File: src/rtl/seq_alu_pkg.sv
// ----------------------------------------------------------------------------
// seq_alu_pkg
// Shared types for the sequential calculator ALU: operation encoding, FSM
// state encoding and the op_sel priority encoder.
// ----------------------------------------------------------------------------
package seq_alu_pkg;

    typedef enum logic [2:0] {
        OP_ADD  = 3'd0,
        OP_SUB  = 3'd1,
        OP_DIV  = 3'd2,
        OP_MUL  = 3'd3,
        OP_NONE = 3'd4
    } op_t;

    typedef enum logic {
        IDLE = 1'b0,
        CALC = 1'b1
    } state_t;

    // Left-to-right priority: bit3 add, bit2 sub, bit1 div, bit0 mul.
    function automatic op_t encode_op(input logic [3:0] op_sel);
        op_t op;
        op = OP_NONE;
        if (op_sel[3])      op = OP_ADD;
        else if (op_sel[2]) op = OP_SUB;
        else if (op_sel[1]) op = OP_DIV;
        else if (op_sel[0]) op = OP_MUL;
        return op;
    endfunction

endpackage

File: src/rtl/seq_divider.sv
// ----------------------------------------------------------------------------
// seq_divider
// Restoring unsigned divider, one quotient bit per step.
//
// Ports:
//   clk, reset      rising-edge clock, synchronous active-high reset
//   load            capture dividend/divisor, clear partial remainder
//   step            perform one restoring iteration
//   dividend        WIDTH-bit dividend
//   divisor         WIDTH-bit divisor
//   quotient        quotient value as it will be after the current step
//   remainder       remainder as it will be after the current step
//                   (present only when SEQ_ALU_REMAINDER_EN is defined)
//
// The outputs are the combinational result of the step in progress so the
// controller can commit the final value on the same edge as the last step.
// With divisor==0 every trial subtraction succeeds: quotient becomes all ones
// and the remainder ends up equal to the dividend.
// ----------------------------------------------------------------------------
module seq_divider #(
    parameter int WIDTH = 6
) (
    input  logic             clk,
    input  logic             reset,
    input  logic             load,
    input  logic             step,
    input  logic [WIDTH-1:0] dividend,
    input  logic [WIDTH-1:0] divisor,
    output logic [WIDTH-1:0] quotient
`ifdef SEQ_ALU_REMAINDER_EN
    ,
    output logic [WIDTH-1:0] remainder
`endif
);

    logic [WIDTH-1:0] quo_q;
    logic [WIDTH-1:0] rem_q;
    logic [WIDTH-1:0] dvs_q;
    logic [WIDTH:0]   shifted;
    logic             fits;
    logic [WIDTH-1:0] quo_next;
    logic [WIDTH-1:0] rem_next;

    // Dividend bits shift out of the top of quo_q into the partial remainder
    // while quotient bits shift in at the bottom.
    always_comb begin
        shifted  = {rem_q, quo_q[WIDTH-1]};
        fits     = (shifted >= {1'b0, dvs_q});
        quo_next = {quo_q[WIDTH-2:0], fits};
        rem_next = fits ? WIDTH'(shifted - {1'b0, dvs_q}) : WIDTH'(shifted);
    end

    always_ff @(posedge clk) begin
        if (reset) begin
            quo_q <= '0;
            rem_q <= '0;
            dvs_q <= '0;
        end else if (load) begin
            quo_q <= dividend;
            rem_q <= '0;
            dvs_q <= divisor;
        end else if (step) begin
            quo_q <= quo_next;
            rem_q <= rem_next;
        end
    end

    assign quotient = quo_next;
`ifdef SEQ_ALU_REMAINDER_EN
    assign remainder = rem_next;
`endif

endmodule

File: src/rtl/seq_alu.sv
// ----------------------------------------------------------------------------
// seq_alu
// Clocked calculator ALU: add/sub in one CALC cycle, shift-add multiply and
// restoring divide in WIDTH CALC cycles, start/busy/done handshake.
//
// Ports:
//   clk        rising-edge clock
//   reset      synchronous active-high reset
//   start      request, sampled only in IDLE
//   op_sel     [3:0] bit3 add, bit2 sub, bit1 div, bit0 mul (priority 3>2>1>0)
//   x, y       WIDTH-bit unsigned operands (dividend/minuend, divisor/subtrahend)
//   result     RES_W-bit last completed result, held until the next done
//   busy       high while in CALC
//   done       one-cycle pulse when result updates
//   div_zero   divide with y==0 (set with done, cleared on accepted start)
//   neg        negative subtract result (set with done, cleared on accepted start)
//   remainder  WIDTH-bit divide remainder, only with SEQ_ALU_REMAINDER_EN
//
// Optional feature macro: SEQ_ALU_REMAINDER_EN
//
// state | meaning
// ------+-----------------------------------------------------------------
// IDLE  | waiting for start; result and flags hold the last completed op
// CALC  | operation in progress; cnt counts down, result commits at cnt==1
// ----------------------------------------------------------------------------
module seq_alu
    import seq_alu_pkg::*;
#(
    parameter int WIDTH = 6,
    parameter int RES_W = 2*WIDTH+1
) (
    input  logic             clk,
    input  logic             reset,
    input  logic             start,
    input  logic [3:0]       op_sel,
    input  logic [WIDTH-1:0] x,
    input  logic [WIDTH-1:0] y,
    output logic [RES_W-1:0] result,
    output logic             busy,
    output logic             done,
    output logic             div_zero,
    output logic             neg
`ifdef SEQ_ALU_REMAINDER_EN
    ,
    output logic [WIDTH-1:0] remainder
`endif
);

    localparam int CNT_W = $clog2(WIDTH+1);

    state_t             state;
    state_t             state_next;
    op_t                op_q;
    op_t                op_start;
    logic [WIDTH-1:0]   x_q;
    logic [WIDTH-1:0]   y_q;
    logic [CNT_W-1:0]   cnt;
    logic               accept;
    logic               last;

    logic [2*WIDTH-1:0] prod;
    logic [2*WIDTH-1:0] mcand;
    logic [WIDTH-1:0]   mplier;
    logic [2*WIDTH-1:0] prod_step;

    logic [WIDTH-1:0]   quo_step;
    logic [RES_W-1:0]   res_final;
`ifdef SEQ_ALU_REMAINDER_EN
    logic [WIDTH-1:0]   rem_step;
`endif

    // ---------------- FSM ----------------
    always_ff @(posedge clk) begin
        if (reset) state <= IDLE;
        else       state <= state_next;
    end

    always_comb begin
        state_next = state;
        accept     = 1'b0;
        last       = 1'b0;
        busy       = 1'b0;
        op_start   = encode_op(op_sel);
        case (state)
            IDLE: begin
                if (start) begin
                    accept     = 1'b1;
                    state_next = CALC;
                end
            end
            CALC: begin
                busy = 1'b1;
                if (cnt == CNT_W'(1)) begin
                    last       = 1'b1;
                    state_next = IDLE;
                end
            end
            default: state_next = IDLE;
        endcase
    end

    // ---------------- datapath ----------------
    seq_divider #(.WIDTH(WIDTH)) u_div (
        .clk      (clk),
        .reset    (reset),
        .load     (accept),
        .step     (busy && (op_q == OP_DIV)),
        .dividend (x),
        .divisor  (y),
        .quotient (quo_step)
`ifdef SEQ_ALU_REMAINDER_EN
        ,
        .remainder(rem_step)
`endif
    );

    // Product after the current iteration; the final iteration's value is
    // committed directly so mul/div finish on the same edge as the last step.
    assign prod_step = mplier[0] ? (prod + mcand) : prod;

    always_comb begin
        res_final = '0;
        case (op_q)
            OP_ADD:  res_final = RES_W'(x_q) + RES_W'(y_q);
            OP_SUB:  res_final = RES_W'(x_q) - RES_W'(y_q);
            OP_MUL:  res_final = RES_W'(prod_step);
            OP_DIV:  res_final = (y_q == '0) ? '1 : RES_W'(quo_step);
            default: res_final = '0;
        endcase
    end

    always_ff @(posedge clk) begin
        if (reset) begin
            op_q     <= OP_ADD;
            x_q      <= '0;
            y_q      <= '0;
            cnt      <= '0;
            prod     <= '0;
            mcand    <= '0;
            mplier   <= '0;
            result   <= '0;
            done     <= 1'b0;
            div_zero <= 1'b0;
            neg      <= 1'b0;
`ifdef SEQ_ALU_REMAINDER_EN
            remainder <= '0;
`endif
        end else begin
            done <= 1'b0;
            if (accept) begin
                x_q      <= x;
                y_q      <= y;
                op_q     <= op_start;
                cnt      <= ((op_start == OP_MUL) || (op_start == OP_DIV)) ?
                            CNT_W'(WIDTH) : CNT_W'(1);
                prod     <= '0;
                mcand    <= {{WIDTH{1'b0}}, x};
                mplier   <= y;
                div_zero <= 1'b0;
                neg      <= 1'b0;
            end else if (state == CALC) begin
                cnt <= cnt - CNT_W'(1);
                if (op_q == OP_MUL) begin
                    prod   <= prod_step;
                    mcand  <= mcand << 1;
                    mplier <= mplier >> 1;
                end
                if (last) begin
                    result   <= res_final;
                    done     <= 1'b1;
                    div_zero <= (op_q == OP_DIV) && (y_q == '0);
                    neg      <= (op_q == OP_SUB) && res_final[RES_W-1];
`ifdef SEQ_ALU_REMAINDER_EN
                    remainder <= (op_q == OP_DIV) ? rem_step : '0;
`endif
                end
            end
        end
    end

endmodule

File: config.mk
export PLATFORM = asap7
export DESIGN_NAME = seq_alu
export DESIGN_NICKNAME = d
export VERILOG_FILES = /design/src/rtl/seq_alu_pkg.sv /design/src/rtl/seq_divider.sv /design/src/rtl/seq_alu.sv
export SDC_FILE = /design/constraint.sdc
export NUM_CORES = 1
export LEC_CHECK = 0
export BUFFER_PORTS_ARGS = -buffer_cell BUFx2_ASAP7_75t_R
export CAP_MARGIN = 40
export CORE_ASPECT_RATIO = 1.75
export CORE_MARGIN = 1.5
export CORE_UTILIZATION = 45
export CORNER = BC
export DETAILED_ROUTE_END_ITERATION = 8
export PLACE_DENSITY_LB_ADDON = 0.1
export SETUP_SLACK_MARGIN = 30.0
export SLEW_MARGIN = 0
export SYNTH_ARGS = -nofsm -noshare
export SYNTH_HDL_FRONTEND = slang
export SYNTH_SLANG_ARGS = --single-unit
File: constraint.sdc
# times in ps, capacitances in fF
create_clock -name clk -period 347 [get_ports clk]
set_clock_uncertainty 10 [all_clocks]
set_input_delay 34.7 -clock clk [delete_from_list [all_inputs] [get_ports clk]]
set_output_delay 34.7 -clock clk [all_outputs]
set_load 1 [all_outputs]
File: asap7_excerpts/config.mk
# From asap7/config.mk (excerpt)
# A value set with ?= is a default, which the design's own settings replace.
export DONT_USE_CELLS          = *x1p*_ASAP7* *xp*_ASAP7*
export DONT_USE_CELLS          += SDF* ICG*
export MIN_ROUTING_LAYER       ?= M2
export MIN_CLK_ROUTING_LAYER   ?= M4
export MAX_ROUTING_LAYER       ?= M7
File: asap7_excerpts/tech.lef
# From asap7/lef/asap7_tech_1x_201209.lef (excerpt)
LAYER M1
  TYPE ROUTING ;
  DIRECTION VERTICAL ;
  PITCH 0.036 ;
  WIDTH 0.018 ;
END M1
LAYER M2
  TYPE ROUTING ;
  DIRECTION HORIZONTAL ;
  WIDTH 0.018 ;
  PITCH 0.045 0.036 ;
END M2
LAYER M3
  TYPE ROUTING ;
  DIRECTION VERTICAL ;
  PITCH 0.036 ;
  WIDTH 0.018 ;
END M3
LAYER M4
  TYPE ROUTING ;
  DIRECTION HORIZONTAL ;
  PITCH 0.048 ;
  WIDTH 0.024 ;
END M4
LAYER M5
  TYPE ROUTING ;
  DIRECTION VERTICAL ;
  PITCH 0.048 ;
  WIDTH 0.024 ;
END M5
LAYER M6
  TYPE ROUTING ;
  DIRECTION HORIZONTAL ;
  PITCH 0.064 ;
  WIDTH 0.032 ;
END M6
LAYER M7
  TYPE ROUTING ;
  DIRECTION VERTICAL ;
  PITCH 0.064 ;
  WIDTH 0.032 ;
  TYPE ROUTING ;
  DIRECTION VERTICAL ;
END M7
# From asap7/lef/asap7sc7p5t_28_R_1x_220121a.lef (excerpt)
SITE asap7sc7p5t
  CLASS CORE ;
  SIZE 0.054 BY 0.270 ;
END asap7sc7p5t
File: asap7_excerpts/setRC.tcl
# From asap7/setRC.tcl (excerpt)
# Resistance in kohm and capacitance in fF, per um of wire. Final timing uses extracted values instead.
set_layer_rc -layer M2 -resistance 4.62311E-02 -capacitance 1.84542E-01
set_layer_rc -layer M3 -resistance 3.63251E-02 -capacitance 1.53955E-01
set_layer_rc -layer M4 -resistance 2.03083E-02 -capacitance 1.89434E-01
set_layer_rc -layer M5 -resistance 1.93005E-02 -capacitance 1.71593E-01
set_layer_rc -layer M6 -resistance 1.18619E-02 -capacitance 1.76146E-01
set_layer_rc -layer M7 -resistance 1.25311E-02 -capacitance 1.47030E-01
set_wire_rc -signal -resistance 3.23151E-02 -capacitance 1.73323E-01
set_wire_rc -clock -resistance 5.13971E-02 -capacitance 1.44549E-01
File: asap7_excerpts/cells.lib
/* An excerpt, not the whole library; the values are those that the flow read. Cells: for some kinds
   of gate, the type with the most instances after synthesis of run 1. It also covers part of the
   worst setup path after layout of run 1. Delay tables are given for some arcs of that path, cut to
   the rows and columns near its slews and loads. Where several tables fit an arc's edges, the
   slowest sets its delay; tables that set no delay on this path are left out. All files have the
   units and conditions of the first. Other cells, attributes and tables are omitted. */
/* asap7/lib/NLDM/asap7sc7p5t_INVBUF_RVT_FF_nldm_220122.lib.gz */
library (asap7sc7p5t_INVBUF_RVT_FF_nldm_211120) {
  delay_model : table_lookup;
  capacitive_load_unit (1,ff);
  leakage_power_unit : "1pW";
  time_unit : "1ps";
  voltage_unit : "1V";
  input_threshold_pct_fall : 50;
  input_threshold_pct_rise : 50;
  nom_temperature : 0;
  nom_voltage : 0.77;
  output_threshold_pct_fall : 50;
  output_threshold_pct_rise : 50;
  slew_lower_threshold_pct_fall : 10;
  slew_lower_threshold_pct_rise : 10;
  slew_upper_threshold_pct_fall : 90;
  slew_upper_threshold_pct_rise : 90;
  operating_conditions (PVT_0P77V_0C) {
    process : 1;
    temperature : 0;
    voltage : 0.77;
  }
  lu_table_template (delay_template_7x7_x1) {
    variable_1 : input_net_transition;
    variable_2 : total_output_net_capacitance;
  }
  cell (INVx1_ASAP7_75t_R) {
    area : 0.04374;
    leakage_power () {
      value : 32.6162;
    }
    pin (Y) {
      direction : output;
      function : "!A";
      timing () {
        related_pin : "A";
        timing_sense : negative_unate;
        timing_type : combinational;
        cell_fall (delay_template_7x7_x1) {
          index_1 ("20, 40, 80");
          index_2 ("0.72, 1.44, 2.88");
          values ( \
            "7.4414, 10.1602, 14.3589", \
            "9.35102, 13.0167, 18.6943", \
            "11.6061, 16.525, 24.021" \
          );
        }
      }
    }
    pin (A) {
      direction : input;
      capacitance : 0.683716;
    }
  }
}
/* asap7/lib/NLDM/asap7sc7p5t_OA_RVT_FF_nldm_211120.lib.gz */
library (asap7sc7p5t_OA_RVT_FF_nldm_211120) {
  lu_table_template (delay_template_7x7_x1) {
    variable_1 : input_net_transition;
    variable_2 : total_output_net_capacitance;
  }
  cell (OA21x2_ASAP7_75t_R) {
    area : 0.10206;
    leakage_power () {
      value : 118.393;
    }
    pin (Y) {
      direction : output;
      function : "(A1 * B) + (A2 * B)";
      timing () {
        related_pin : "A2";
        timing_sense : positive_unate;
        timing_type : combinational;
        cell_fall (delay_template_7x7_x1) {
          index_1 ("10, 20");
          index_2 ("2.88, 5.76, 11.52");
          values ( \
            "20.7219, 24.8418, 32.0861", \
            "23.7336, 27.8441, 35.063" \
          );
        }
      }
    }
    pin (A1) {
      direction : input;
      capacitance : 0.618357;
    }
    pin (A2) {
      direction : input;
      capacitance : 0.64849;
    }
    pin (B) {
      direction : input;
      capacitance : 0.636321;
    }
  }
}
/* asap7/lib/NLDM/asap7sc7p5t_SIMPLE_RVT_FF_nldm_211120.lib.gz */
library (asap7sc7p5t_SIMPLE_RVT_FF_nldm_250407) {
  lu_table_template (delay_template_7x7) {
    variable_1 : input_net_transition;
    variable_2 : total_output_net_capacitance;
  }
  cell (FAx1_ASAP7_75t_R) {
    area : 0.20412;
    pin (CON) {
      direction : output;
      function : "(!A * !B) + (!A * !CI) + (!B * !CI)";
      timing () {
        related_pin : "CI";
        timing_sense : negative_unate;
        timing_type : combinational;
        when : "(A * !B)";
        cell_fall (delay_template_7x7) {
          index_1 ("40, 80");
          index_2 ("1.44, 2.88");
          values ( \
            "23.4233, 30.4684", \
            "29.6151, 38.8998" \
          );
        }
      }
    }
    pin (SN) {
      direction : output;
      function : "(A * B * !CI) + (A * !B * CI) + (!A * B * CI) + (!A * !B * !CI)";
    }
    pin (A) {
      direction : input;
      capacitance : 2.04328;
    }
    pin (B) {
      direction : input;
      capacitance : 2.24198;
    }
    pin (CI) {
      direction : input;
      capacitance : 1.65129;
    }
  }
  cell (NAND2x1_ASAP7_75t_R) {
    area : 0.08748;
    cell_leakage_power : 73.0228;
    leakage_power () {
      value : 73.0228;
    }
    pin (Y) {
      direction : output;
      function : "(!A) + (!B)";
    }
    pin (A) {
      direction : input;
      capacitance : 1.07898;
    }
    pin (B) {
      direction : input;
      capacitance : 1.08055;
    }
  }
  cell (NOR2x1_ASAP7_75t_R) {
    area : 0.08748;
    cell_leakage_power : 45.8729;
    leakage_power () {
      value : 45.8729;
    }
    pin (Y) {
      direction : output;
      function : "(!A * !B)";
    }
    pin (A) {
      direction : input;
      capacitance : 1.08944;
    }
    pin (B) {
      direction : input;
      capacitance : 1.10419;
    }
  }
}
/* asap7/lib/NLDM/asap7sc7p5t_SEQ_RVT_FF_nldm_220123.lib */
library (asap7sc7p5t_SEQ_RVT_FF_nldm_220123) {
  lu_table_template (delay_template_7x7) {
    variable_1 : input_net_transition;
    variable_2 : total_output_net_capacitance;
  }
  cell (DFFHQNx1_ASAP7_75t_R) {
    area : 0.2916;
    leakage_power () {
      value : 150.698;
    }
    pin (QN) {
      direction : output;
      function : "IQN";
    }
    pin (CLK) {
      direction : input;
      capacitance : 0.52201;
    }
    pin (D) {
      direction : input;
      capacitance : 0.62135;
    }
    ff (IQN,IQNN) {
      clocked_on : "CLK";
      next_state : "!D";
    }
  }
  cell (DFFHQNx2_ASAP7_75t_R) {
    area : 0.30618;
    pin (QN) {
      direction : output;
      function : "IQN";
      timing () {
        related_pin : "CLK";
        timing_sense : non_unate;
        timing_type : rising_edge;
        cell_fall (delay_template_7x7) {
          index_1 ("10, 20, 40");
          index_2 ("2.88, 5.76");
          values ( \
            "45.5373, 52.0612", \
            "48.2708, 54.794", \
            "52.2227, 58.7419" \
          );
        }
      }
    }
    pin (CLK) {
      direction : input;
      capacitance : 0.521959;
    }
    pin (D) {
      direction : input;
      capacitance : 0.621553;
    }
    ff (IQN,IQNN) {
      clocked_on : "CLK";
      next_state : "!D";
    }
  }
}
# Word-level counts from Yosys, hierarchy flattened
# Index checks and enable logic that the tools add are counted.
[totals] wordCells=71 ff_bits=77 inputBits=19
[op_classes] eq_ne=6 bitwise=2 n_addsub=5 magnitude_cmp=1 n_reduce_logical=15 n_mux=27
[op_table] operator="$mux 6" count=9
[op_table] operator="$pmux 13 s4" count=1
[op_table] operator="$mux 3" count=7
[op_table] operator="$mux 13" count=1
[op_table] operator="$add 12x12->12" count=1
[op_table] operator="$eq 3x2->1 const B" count=4
[op_table] operator="$mux 12" count=1
[op_table] operator="$add 6x6->7" count=1
[op_table] operator="$ge 7x6->1" count=1
[op_table] operator="$mux 1" count=7
[op_table] operator="$sub 6x6->7" count=1
[op_table] operator="$eq 3x1->1 const B" count=2
[op_table] operator="$logic_not 6->1" count=1
[op_table] operator="$reduce_and 2->1" count=3
[op_table] operator="$reduce_bool 2->1" count=3
[op_table] operator="$sub 6x6->6" count=1
[op_table] operator="$logic_and 1x1->1" count=3
[op_table] operator="$logic_not 3->1" count=1
[op_table] operator="$reduce_and 3->1" count=1
[op_table] operator="$reduce_or 3->1" count=1
[op_table] operator="$sub 3x1->3 const B" count=1
[op_table] operator="$not 1->1" count=2
[op_table] operator="$pmux 1 s2" count=1
[op_table] operator="$reduce_or 2->1" count=1
[op_table] operator="$logic_or 1x1->1" count=1

# Depth between registers and ports, before layout
# Gate-level depths: netlist of run 1.
[depth] word_depth=8 depth_mapped=12 mapped_depth_nobuf=12

# Hierarchy
# A second synthesis of run 1 with hierarchy kept.
[hier_totals] cells_unflattened=610 area_unflattened_um2=77.099
[modules_own_cells] mod="seq_alu" cells_each=479 n_inst=1 seq_area_each_um2=18.954 area_per_inst_um2=60.784
[modules_own_cells] mod="seq_divider" cells_each=131 n_inst=1 seq_area_each_um2=5.249 area_per_inst_um2=16.315

# Least setup slack after synthesis of run 1
# OpenSTA, ideal clock, no wires.
[synth_timing] path_kind="reg-to-reg" from="register u_div.dvs_q[0] (netlist name)" to="register result[11]" period_less_slack_ps=290.7 path_stages_with_launch=13 setup_time_ps=14.9 n_path_buf=0 arrival_ps=265.8 t_required_ps=322.1 setup_slack_ps=56.3 path_cell_list="DFFHQNx1 -> INVx1 -> NAND2x1 -> FAx1 -> INVx1 -> FAx1 -> FAx1 -> MAJx2 -> MAJx2 -> OA21x2 -> AO21x1 -> INVx1 -> OR3x2"
[synth_lines] element="to (signal assigned)" line="seq_alu.sv:169" text="result <= res_final;"
[synth_lines] element="to (decl)" line="seq_alu.sv:38" text="output logic [RES_W-1:0] result,"

# Cells and area after synthesis of run 1, for the excerpt's cell types
[synth_cells_by_type] cell="DFFHQNx1" count=77 area_um2=22.453
[synth_cells_by_type] cell="OA21x2" count=65 area_um2=6.634
[synth_cells_by_type] cell="INVx1" count=58 area_um2=2.537
[synth_cells_by_type] cell="NOR2x1" count=43 area_um2=3.762
[synth_cells_by_type] cell="NAND2x1" count=41 area_um2=3.587
[synth_cells_by_type] cell="FAx1" count=11 area_um2=2.245
[synth_cells_by_type] cell="types not in the excerpt (33)" count=269 area_um2=30.851
[synth_cells_by_type] cell="all cells" count=564 area_um2=72.069

# Slew, load and delay along the final worst setup path of run 1
# Loads are pin plus wire capacitance. Wire resistance can move a delay away from a plain table lookup.
[layout_launch] path_kind="reg-to-reg" launch_clk_at_ps=46.9
[layout_path_arcs] cell="DFFHQNx2" arc="CLK -> QN" edge_in_out="rise -> fall" input_wire_delay_ps=0.0 input_transition_ps=18.0 output_load_fF=4.94 cell_delay_ps=52.2
[layout_path_arcs] cell="INVx1" arc="A -> Y" edge_in_out="fall -> rise" input_wire_delay_ps=0.4 input_transition_ps=27.8 output_load_fF=4.11 cell_delay_ps=21.5
[layout_path_arcs] cell="NAND2x1" arc="B -> Y" edge_in_out="rise -> fall" input_wire_delay_ps=0.1 input_transition_ps=30.8 output_load_fF=1.76 cell_delay_ps=12.1
[layout_path_arcs] cell="FAx1" arc="CI -> CON" edge_in_out="fall -> rise" input_wire_delay_ps=0.2 input_transition_ps=16.2 output_load_fF=0.76 cell_delay_ps=17.0
[layout_path_arcs] cell="INVx1" arc="A -> Y" edge_in_out="rise -> fall" input_wire_delay_ps=0.0 input_transition_ps=30.0 output_load_fF=1.86 cell_delay_ps=12.9
[layout_path_arcs] cell="FAx1" arc="CI -> CON" edge_in_out="fall -> rise" input_wire_delay_ps=0.1 input_transition_ps=16.5 output_load_fF=2.95 cell_delay_ps=28.7
[layout_path_arcs] cell="FAx1" arc="CI -> CON" edge_in_out="rise -> fall" input_wire_delay_ps=0.3 input_transition_ps=52.4 output_load_fF=2.42 cell_delay_ps=30.5
[layout_path_arcs] cell="MAJx2" arc="C -> Y" edge_in_out="fall -> fall" input_wire_delay_ps=0.3 input_transition_ps=40.1 output_load_fF=1.23 cell_delay_ps=26.8
[layout_path_arcs] cell="MAJx2" arc="C -> Y" edge_in_out="fall -> fall" input_wire_delay_ps=0.1 input_transition_ps=9.3 output_load_fF=1.84 cell_delay_ps=21.3
[layout_path_arcs] cell="OA21x2" arc="A2 -> Y" edge_in_out="fall -> fall" input_wire_delay_ps=0.1 input_transition_ps=10.7 output_load_fF=5.67 cell_delay_ps=24.6
[layout_path_arcs] cell="AO21x1" arc="A1 -> Y" edge_in_out="fall -> fall" input_wire_delay_ps=0.9 input_transition_ps=19.8 output_load_fF=0.73 cell_delay_ps=18.6
[layout_path_arcs] cell="INVx1" arc="A -> Y" edge_in_out="fall -> rise" input_wire_delay_ps=0.1 input_transition_ps=7.4 output_load_fF=0.72 cell_delay_ps=5.8
[layout_path_arcs] cell="OR3x2" arc="C -> Y" edge_in_out="rise -> rise" input_wire_delay_ps=0.1 input_transition_ps=6.8 output_load_fF=0.85 cell_delay_ps=12.1
[layout_capture] arrival_ps=333.9 t_required_ps=377.9 setup_slack_ps=44.1

==> results of run 1 <==
power groups by stage:
stage	clock (W)	sequential (W)	combinational, W
5_1_grt	0.000330	0.000373	0.000169
3_5_place_dp	0	0.000385	0.000161
2_1_floorplan	0	0.000379	0.000143
4_1_cts	0.000321	0.000372	0.000161
6_report	0.000320	0.000372	0.000162
3_3_place_gp	0	0.000384	0.000160
worst max-delay path, cell delays in order (launching register included):
cell,delay [ps]
DFFHQNx2,52
INVx1,22
NAND2x1,12
FAx1,17
INVx1,13
FAx1,29
FAx1,31
MAJx2,27
MAJx2,21
OA21x2,25
AO21x1,19
INVx1,6
OR3x2,12
through the flow:
| step | total power, W | hold WS, ps | cell area [µm²] | worst slack [ps] |
|---|---|---|---|---|
| floorplan | 0.000522 | 29.0 | 72.1 | 56.3 |
| global placement | 0.000544 | 30.4 | 75.8 | 46.1 |
| detailed placement | 0.000545 | 31.8 | 75.8 | 39.6 |
| CTS | 0.000854 | 0.707 | 78.7 | 44.0 |
| global route | 0.000872 | 0.206 | 79.0 | 32.5 |
| finish | 0.000854 | 1.50 | 79.0 | 44.1 |
what timing repair did:
item	4_1_cts	5_1_grt
hold buffers	1	0
resized for setup	0	1
endpoints found under the setup margin	0	1
endpoints found under the hold margin	1	0
final cells by class:
class	count	share of cell area (%)
Tap cell	122	4.50
Multi-Input combinational cell	394	56.1
Inverter	58	3.21
Sequential cell	77	28.4
Clock inverter	1	0.406
Clock buffer	15	3.10
Timing Repair Buffer	42	4.28
cells by family (layout without fill, tap and decap cells):
| group | after synthesis | in the layout | share of synthesized area [%] |
|---|---|---|---|
| buf+inv | 93 | 116 | 7.38 |
| simple gates | 169 | 169 | 21.1 |
| flops | 77 | 77 | 31.2 |
| compound gates | 162 | 162 | 26.2 |
| xor+xnor | 37 | 37 | 8.34 |
| fa+ha+maj | 26 | 26 | 5.85 |
state kept, by name, summed over array words and instances (netlist names):
| name | cells |
|---|---|
| cnt | 3 |
| div_zero | 1 |
| done | 1 |
| mcand | 12 |
| mplier | 6 |
| neg | 1 |
| op_q | 3 |
| prod | 12 |
| result | 13 |
| state | 1 |
| u_div.dvs_q | 6 |
| u_div.quo_q | 6 |
| u_div.rem_q | 6 |
| x_q | 6 |
routing by layer:
layer  GRT usage, %  vias up  wire length (µm)
M6                0        0                 0
M5             1.90        0                38
M2             14.1     2785               537
M7                0        -                 0
M3             18.2      168               892
M1                -     1933                 -
M4             1.43       37                64
placed cells by master (no fill, tap or decap), types with 3 or more instances in the layout:
master    count
OAI21x1       8
OA211x2      29
AOI221x1      4
NOR2x1       43
BUFx4         9
OR2x2        11
MAJx2        15
OR3x1        20
AOI21x1       6
OA21x2       65
FAx1         11
BUFx3         5
AND3x1       16
AO21x1       25
BUFx2        37
XNOR2x1       5
OR4x1         6
INVx1        58
AND2x2       21
DFFHQNx1     76
XNOR2x2      18
AOI211x1      6
AO221x1       3
OA22x2        4
XOR2x2       14
NAND2x1      41
OR5x1         5
worst max-delay path by stage:
stage	startpoint	to	slack, ps	cells after the start
detailed placement	u_div.dvs_q[0]	result[9]	40	11
CTS	u_div.dvs_q[0]	result[11]	44	12
global route	u_div.dvs_q[0]	result[11]	33	12
floorplan	u_div.dvs_q[0]	result[11]	56	12
global placement	u_div.dvs_q[0]	result[9]	46	11
finish	u_div.dvs_q[0]	result[11]	44	12
==> run_results.csv, run 1 <==
group,metric,value,unit
status,status,"complete, no violations",
sta,min_period,303,ps
clock_tree,cts_buffer_depth,2,
power,power_frac_clock,37.5,%
yosys,synth_top_area_share,31.2,%
power,internal-power,0.000625,W
yosys,synthFlopType,"DFFHQNx1",
setup_path,end_kind,"register",
setup_path,cp-start-kind,"register",
yosys,ys_warn_count,1,
power,power_density,10800,nW/µm²
yosys,syn_inst,564,
setup_path,regToRegEndpoint,"result[11]",
setup_path,path_class,"register to register",
detailed_routing,routed-via-count,4923,
clock_tree,clk_pin_slew,21,ps
final_layout,syn2layout_area_growth,9.63,%
clock_tree,cts-htree-levels,3,
setup_path,cp_data_required_time,378,ps
detailed_routing,vias_per_cell,6.94,
sta,relSlewSlack,64.2,%
floorplanning,io_pins,36,
floorplanning,rows,61,
setup_path,worstPathMaxFanout,5,
global_route,grt_pass1_wl,2370,µm
final_layout,seq_area,22.5,µm²
detailed_routing,drt_iter0_drc,79,
setup_path,timing.rr.start,"u_div.dvs_q[0]",
sta,rsz0062_at_grt,"no",
detailed_routing,drc,0,
floorplanning,dieHeight,19.7,µm
final_layout,final_util,50.5,%
clock_tree,clock_latency,50,ps
power,p_switching,0.000228,W
global_route,first_global_vias,4583,
sta,setup_violations,0,
yosys,synth_common_cells,"DFFHQNx1, OA21x2, INVx1",
final_layout,antenna_cells,0,
yosys,syn_avg_cell_area,0.128,µm²
power,peakVddDrop,2.74,mV
global_route,grt.total_usage,7.46,%
power,pwr-share-seq,43.5,%
place,routabilityCongestion,0.510,
sta,max_freq,3300,MHz
detailed_routing,wl_per_cell,2.16,µm
final_layout,multiInputGateArea,44.3,µm²
detailed_routing,final_antenna_net_count,0,
setup_path,r2r_slack,44,ps
clock_tree,post-cts-setup-buffer-count,0,
place,hpwl,1160,µm
power,p_comb_share,19.0,%
floorplanning,die_w,12.6,µm
yosys,yosys-top-cells-area,"DFFHQNx1, OA21x2, NOR2x1, NAND2x1, OA211x2",
global_route,grt_remaining_overflow,0,
worst_hold_path,min_path_type,"input pin to register",
sta,finalCritPeriodShare,87.3,%
job,cap_violations,0,
detailed_routing,dr.pass1.iters,2,
place,placed_cells,691,
worst_hold_path,worst_hold_startpoint,"reset",
sta,fin_setup_tns,0,ps
power,p_leak,51.6,nW
floorplanning,fp.coreArea,157,µm²
yosys,yosysTopAreaCell,"DFFHQNx1",
power,p_sw_share,26.8,%
yosys,syn-cell-area,72.1,µm²
yosys,yosysMostFrequentCell,"DFFHQNx1",
clock_tree,cts_tree,"built",
place,port_buffers,35,
yosys,synth_seq_area_share,31.2,%
yosys,netlist-cell-type-count,39,
final_layout,drive_gt1_share,41.7,%
sta,slew_viol_final,0,
yosys,synth_nets,594,
clock_tree,ctsRootBufferMaster,"BUFx4",
global_route,grt_max_degree,45,
clock_tree,numCtsBuffers,9,
final_layout,fin_nets,612,
clock_tree,cts.sinks,77,
worst_hold_path,hold_end,"cnt[2]",
floorplanning,start_util,46.0,%
sta,worst_pin_slew,115,ps
floorplanning,die-area,248,µm²
worst_hold_path,hold_depth,3,
setup_path,rr_worst_depth,12,
sta,hold_violations,0,
final_layout,nFillCells,827,
setup_path,cp_data_arrival_time,334,ps
yosys,yosys_register_bits,77,
detailed_routing,routed_wl,1530,µm
final_layout,fin_cells,709,
yosys,async_reset_ff_share,0,%
Note: power is estimated with default switching activity, not from simulation.
==> run 2, diff against run 1 <==
==> constraint.sdc (replaced) <==
# times in ps, capacitances in fF
create_clock -name clk -period 350 [get_ports clk]
set_clock_uncertainty 10 [all_clocks]
set_input_delay 35 -clock clk [delete_from_list [all_inputs] [get_ports clk]]
set_output_delay 35 -clock clk [all_outputs]
set_load 1 [all_outputs]
==> run_results.csv, run 2 (same netlist as run 1, synthesis figures left out) <==
group,metric,value,unit
detailed_routing,drc,0,
sta,rsz0062_at_grt,"no",
setup_path,startpoint,"u_div.dvs_q[0]",
setup_path,cp.depth,12,
global_route,grt.total_usage,7.46,%
detailed_routing,wl_per_cell,2.17,µm
detailed_routing,routed-via-count,4917,
sta,layout_setup_ws,45.9,ps
place,placed_cells,691,
final_layout,syn2layout_area_growth,8.64,%
floorplanning,rows,61,
power,peakVddDrop,2.81,mV
setup_path,end_kind,"register",
final_layout,final_common_cell,"DFFHQNx1",
floorplanning,start_util,46.0,%
setup_path,cp_data_arrival_time,336,ps
global_route,grt_pass1_wl,2390,µm
setup_path,timing.rr.start,"u_div.dvs_q[0]",
floorplanning,io_pins,36,
setup_path,path_cells,"INVx1 > NAND2x1 > FAx1 > INVx1 > FAx1 > FAx1 > MAJx2 > MAJx2 > OA21x2 > AO21x1 > INVx1 > OR3x2",
worst_hold_path,min_path_type,"input pin to register",
worst_hold_path,hold_depth,3,
global_route,first_global_vias,4638,
floorplanning,dieHeight,19.7,µm
clock_tree,cts_tree,"built",
detailed_routing,m4_length,65,µm
final_layout,largestRegisters,"result (13), mcand (12), prod (12)",
clock_tree,cts.sinks,77,
final_layout,drive_gt1_share,41.7,%
sta,setup_violations,0,
place,port_buffers,35,
floorplanning,die-area,248,µm²
global_route,grt_max_degree,45,
detailed_routing,routed_wl,1540,µm
setup_path,cp_data_required_time,382,ps
clock_tree,numCtsBuffers,9,
setup_path,endpoint,"result[11]",
sta,relSlewSlack,64.9,%
detailed_routing,dr.pass1.iters,2,
setup_path,cp-start-kind,"register",
job,cap_violations,0,
final_layout,final_util,50.0,%
setup_path,regToRegEndpoint,"result[11]",
sta,min_period,304,ps
status,status,"complete, no violations",
floorplanning,fp.coreArea,157,µm²
detailed_routing,m2_length,545,µm
final_layout,nFillCells,834,
sta,slew_viol_final,0,
setup_path,critPathMaxStageDelay,51,ps
power,power_density,9790,nW/µm²
global_route,grt_remaining_overflow,0,
final_layout,postLayoutCellArea,78.3,µm²
clock_tree,clk_pin_slew,19,ps
clock_tree,cts-htree-levels,3,
setup_path,cpMaxStageDelayCell,"DFFHQNx1",
detailed_routing,final_antenna_net_count,0,
final_layout,largest_reg_flops,13,
sta,hold_violations,0,
floorplanning,die_w,12.6,µm
place,dp_slack,42.4,ps
setup_path,path_class,"register to register",
sta,max_freq,3290,MHz
sta,fin_setup_tns,0,ps
place,hpwl,1160,µm
clock_tree,ctsRootBufferMaster,"BUFx4",
place,routabilityCongestion,0.510,
sta,worst_pin_slew,112,ps
setup_path,crit_buf_inv,3,
power,p_leak,50.7,nW
final_layout,regMostFlops,"result",
setup_path,rr_worst_depth,12,
detailed_routing,vias_per_cell,6.93,
setup_path,crit_family,"adder cells",
detailed_routing,dr_wl_m3,888,µm
place,dpl_cell_area,75.8,µm²
clock_tree,cts_buffer_depth,2,
setup_path,r2r_slack,46,ps
final_layout,fin_cells,710,
sta,finalCritPeriodShare,86.9,%
final_layout,fin_nets,613,
final_layout,antenna_cells,0,
setup_path,worstPathMaxFanout,5,
final_layout,final_cell_mix,"DFFHQNx1, OA21x2, INVx1, NOR2x1, NAND2x1",
detailed_routing,drt_iter0_drc,60,
clock_tree,clock_latency,49,ps
[run 2: tightest hold or removal path: cells and delay by family]
kind | cells | cell delay [ps]
AOI/OAI and AO/OA | 1 | 9
and+or+nand+nor | 1 | 18
buffers and inverters | 1 | 12
[run 2: final cells by class]
class / count / area [µm²] / share of cell area (%)
clock buffers: 12 / 1.46 / 1.86
well taps: 122 / 3.56 / 4.54
clock inverters: 4 / 0.539 / 0.689
repair buffers: 43 / 3.46 / 4.41
multi-input cells: 394 / 44.3 / 56.6
inverters: 58 / 2.54 / 3.24
flip-flops and latches: 77 / 22.5 / 28.7
[run 2: how the worst min path moves through the flow]
stage,from,endpoint,slack (ps)
6_report,op_sel[3],op_q[1],2
5_1_grt,y[4],u_div.dvs_q[4],1
3_5_place_dp,result[1],result[1],32
2_1_floorplan,u_div.rem_q[2],u_div.rem_q[2],29
3_3_place_gp,u_div.rem_q[2],u_div.rem_q[2],30
4_1_cts,op_sel[3],op_q[1],0.6
[run 2: what timing repair did]
| action | CTS | global route |
|---|---|---|
| setup buffers | 0 | 0 |
| gates resized for setup | 0 | 0 |
| hold endpoints to repair | 1 | 1 |
| hold buffers | 1 | 1 |
[run 2: report_power, final]
| part | internal (W) | leakage (nW) | total [W] | switching (W) |
|---|---|---|---|---|
| combinational | 0.0000818 | 36.7 | 0.000161 | 0.0000794 |
| sequential | 0.000350 | 12.6 | 0.000368 | 0.0000185 |
| clock | 0.000111 | 1.43 | 0.000237 | 0.000127 |
| total | 0.000542 | 50.7 | 0.000767 | 0.000224 |
[run 2: routing by layer]
metal | vias to the layer above | GRT usage (%) | part of all wire (%)
M2 | 2774 | 14.4 | 35
M7 | - | 0 | 0
M5 | 0 | 1.87 | 2.5
M6 | 0 | 0 | 0
M1 | 1934 | - | -
M4 | 39 | 1.33 | 4.2
M3 | 170 | 17.9 | 58
[run 2: through the flow]
step	power (W)	hold slack (ps)
6_report	0.000767	2.31
5_1_grt	0.000787	1.32
4_1_cts	0.000768	0.615
3_5_place_dp	0.000541	32.0
3_3_place_gp	0.000540	30.4
2_1_floorplan	0.000518	29.0
==> run 3, diff against run 2 <==
--- a/config.mk
+++ b/config.mk
@@ -12,6 +12,7 @@
 export CORE_UTILIZATION = 45
 export CORNER = BC
 export DETAILED_ROUTE_END_ITERATION = 8
+export GPL_TIMING_DRIVEN = 0
 export PLACE_DENSITY_LB_ADDON = 0.1
 export SETUP_SLACK_MARGIN = 30.0
 export SLEW_MARGIN = 0
==> run_results.csv, run 3 (same netlist as run 1, synthesis figures left out) <==
group,metric,value,unit
status,status,"complete, no violations",
sta,fin_hold_ws,3.70,ps
global_route,grt_max_degree,14,
detailed_routing,drc,0,
setup_path,endpoint,"result[9]",
detailed_routing,wl_per_cell,2.22,µm
final_layout,largestRegisters,"result (13), mcand (12), prod (12)",
floorplanning,fp.coreArea,157,µm²
sta,min_period,310,ps
clock_tree,ctsHoldBuffers,1,
worst_hold_path,min_path_type,"input pin to register",
floorplanning,die-area,248,µm²
clock_tree,clock_latency,49,ps
global_route,first_global_vias,4912,
power,power_density,10100,nW/µm²
setup_path,r2r_slack,40,ps
power,p_leak,53.4,nW
detailed_routing,routed_wl,1630,µm
final_layout,regMostFlops,"result",
detailed_routing,dr.pass1.iters,3,
detailed_routing,m2_length,562,µm
global_route,grt_remaining_overflow,0,
setup_path,cp_data_required_time,382,ps
floorplanning,io_pins,36,
setup_path,cp_data_arrival_time,341,ps
setup_path,startpoint,"u_div.dvs_q[0]",
place,dpl_cell_area,78.1,µm²
final_layout,largest_reg_flops,13,
sta,max_freq,3230,MHz
sta,relSlewSlack,78.6,%
clock_tree,numCtsBuffers,9,
detailed_routing,drt_iter0_drc,103,
global_route,grt_pass1_wl,2540,µm
place,routabilityCongestion,0.536,
sta,setup_violations,0,
setup_path,regToRegEndpoint,"result[9]",
final_layout,antenna_cells,0,
detailed_routing,vias_per_cell,6.84,
final_layout,final_common_cell,"DFFHQNx1",
setup_path,end_kind,"register",
setup_path,path_class,"register to register",
clock_tree,ctsRootBufferMaster,"BUFx4",
global_route,grt.total_usage,8.00,%
floorplanning,start_util,46.0,%
sta,layout_setup_ws,40.1,ps
setup_path,cp-start-kind,"register",
sta,hold_violations,0,
setup_path,worstPathMaxFanout,5,
setup_path,cp.depth,11,
setup_path,critPathMaxStageDelay,55,ps
job,cap_violations,0,
power,peakVddDrop,3.12,mV
detailed_routing,dr_wl_m3,959,µm
sta,finalCritPeriodShare,88.5,%
final_layout,final_util,51.5,%
final_layout,fin_nets,640,
detailed_routing,routed-via-count,5041,
clock_tree,cts.sinks,77,
sta,slew_viol_final,0,
detailed_routing,m4_length,65,µm
final_layout,postLayoutCellArea,80.6,µm²
final_layout,syn2layout_area_growth,11.8,%
clock_tree,cts_resized,0,
place,port_buffers,34,
setup_path,path_cells,"INVx1 > NAND2x1 > FAx1 > INVx1 > FAx1 > FAx1 > MAJx2 > MAJx2 > OA21x2 > INVx1 > AO221x1",
place,hpwl,1290,µm
final_layout,drive_gt1_share,44.2,%
sta,rsz0062_at_grt,"no",
sta,worst_pin_slew,68.6,ps
detailed_routing,final_antenna_net_count,0,
clock_tree,clk_pin_slew,19,ps
setup_path,cpMaxStageDelayCell,"DFFHQNx1",
clock_tree,cts_tree,"built",
clock_tree,cts-htree-levels,3,
clock_tree,post-cts-setup-buffer-count,0,
final_layout,nFillCells,881,
final_layout,final_cell_mix,"DFFHQNx1, BUFx2, OA21x2, INVx1, NOR2x1",
setup_path,rr_worst_depth,11,
place,dp_slack,36.1,ps
setup_path,crit_buf_inv,3,
floorplanning,rows,61,
setup_path,timing.rr.start,"u_div.dvs_q[0]",
clock_tree,cts_buffer_depth,2,
floorplanning,die_w,12.6,µm
sta,fin_setup_tns,0,ps
floorplanning,dieHeight,19.7,µm
setup_path,crit_family,"adder cells",
==> run 3: cell types whose count changed in the layout (fill, tap and decap cells not counted) <==
cell | previous run | this run
BUFx24 | 0 | 1
BUFx16f | 1 | 0
INVx3 | 3 | 0
BUFx4f | 0 | 2
BUFx6f | 0 | 2
BUFx3 | 5 | 0
BUFx2 | 38 | 68
INVx5 | 0 | 1
==> run 3: layout make-up <==
class / instances / area [µm²] / share of cell area [%]
multi-input combinational: 394 / 44.3 / 55.0
sequential: 77 / 22.5 / 27.9
tap: 122 / 3.56 / 4.42
buffer: 35 / 2.78 / 3.46
timing repair buffer: 35 / 2.55 / 3.17
inverter: 58 / 2.54 / 3.15
clock buffer: 14 / 1.97 / 2.44
clock inverter: 2 / 0.423 / 0.525
==> run 3: worst min-delay path by stage <==
stage / from / endpoint / depth (start not counted)
global route: op_sel[3] / op_q[1] / 3
finish: op_sel[3] / op_q[1] / 3
detailed placement: u_div.rem_q[2] / u_div.rem_q[2] / 1
floorplan: u_div.rem_q[2] / u_div.rem_q[2] / 1
CTS: op_sel[3] / op_q[1] / 3
global placement: u_div.rem_q[2] / u_div.rem_q[2] / 1
==> run 3: worst min-delay path, delay by kind of cell <==
family | cells | cell delay, ps
buffers and inverters | 1 | 12
AOI/OAI and AO/OA | 1 | 9
and+or+nand+nor | 1 | 18
==> run 3: power breakdown <==
part           internal, W  switching, W
Combinational    0.0000839     0.0000841
Sequential        0.000350     0.0000159
Clock             0.000150      0.000127
Total             0.000584      0.000227
==> run 3: metrics by stage <==
step           power (W)  instances
2_1_floorplan   0.000518        564
3_3_place_gp    0.000545        720
3_5_place_dp    0.000546        720
4_1_cts         0.000814        737
5_1_grt         0.000829        737
6_report        0.000810        737
==> run 3: metal layers <==
metal / global-route usage (%) / share of wire [%]
M7: 0 / 0
M2: 14.7 / 34
M3: 19.9 / 59
M4: 1.33 / 4.0
M6: 0 / 0
M5: 2.10 / 2.8
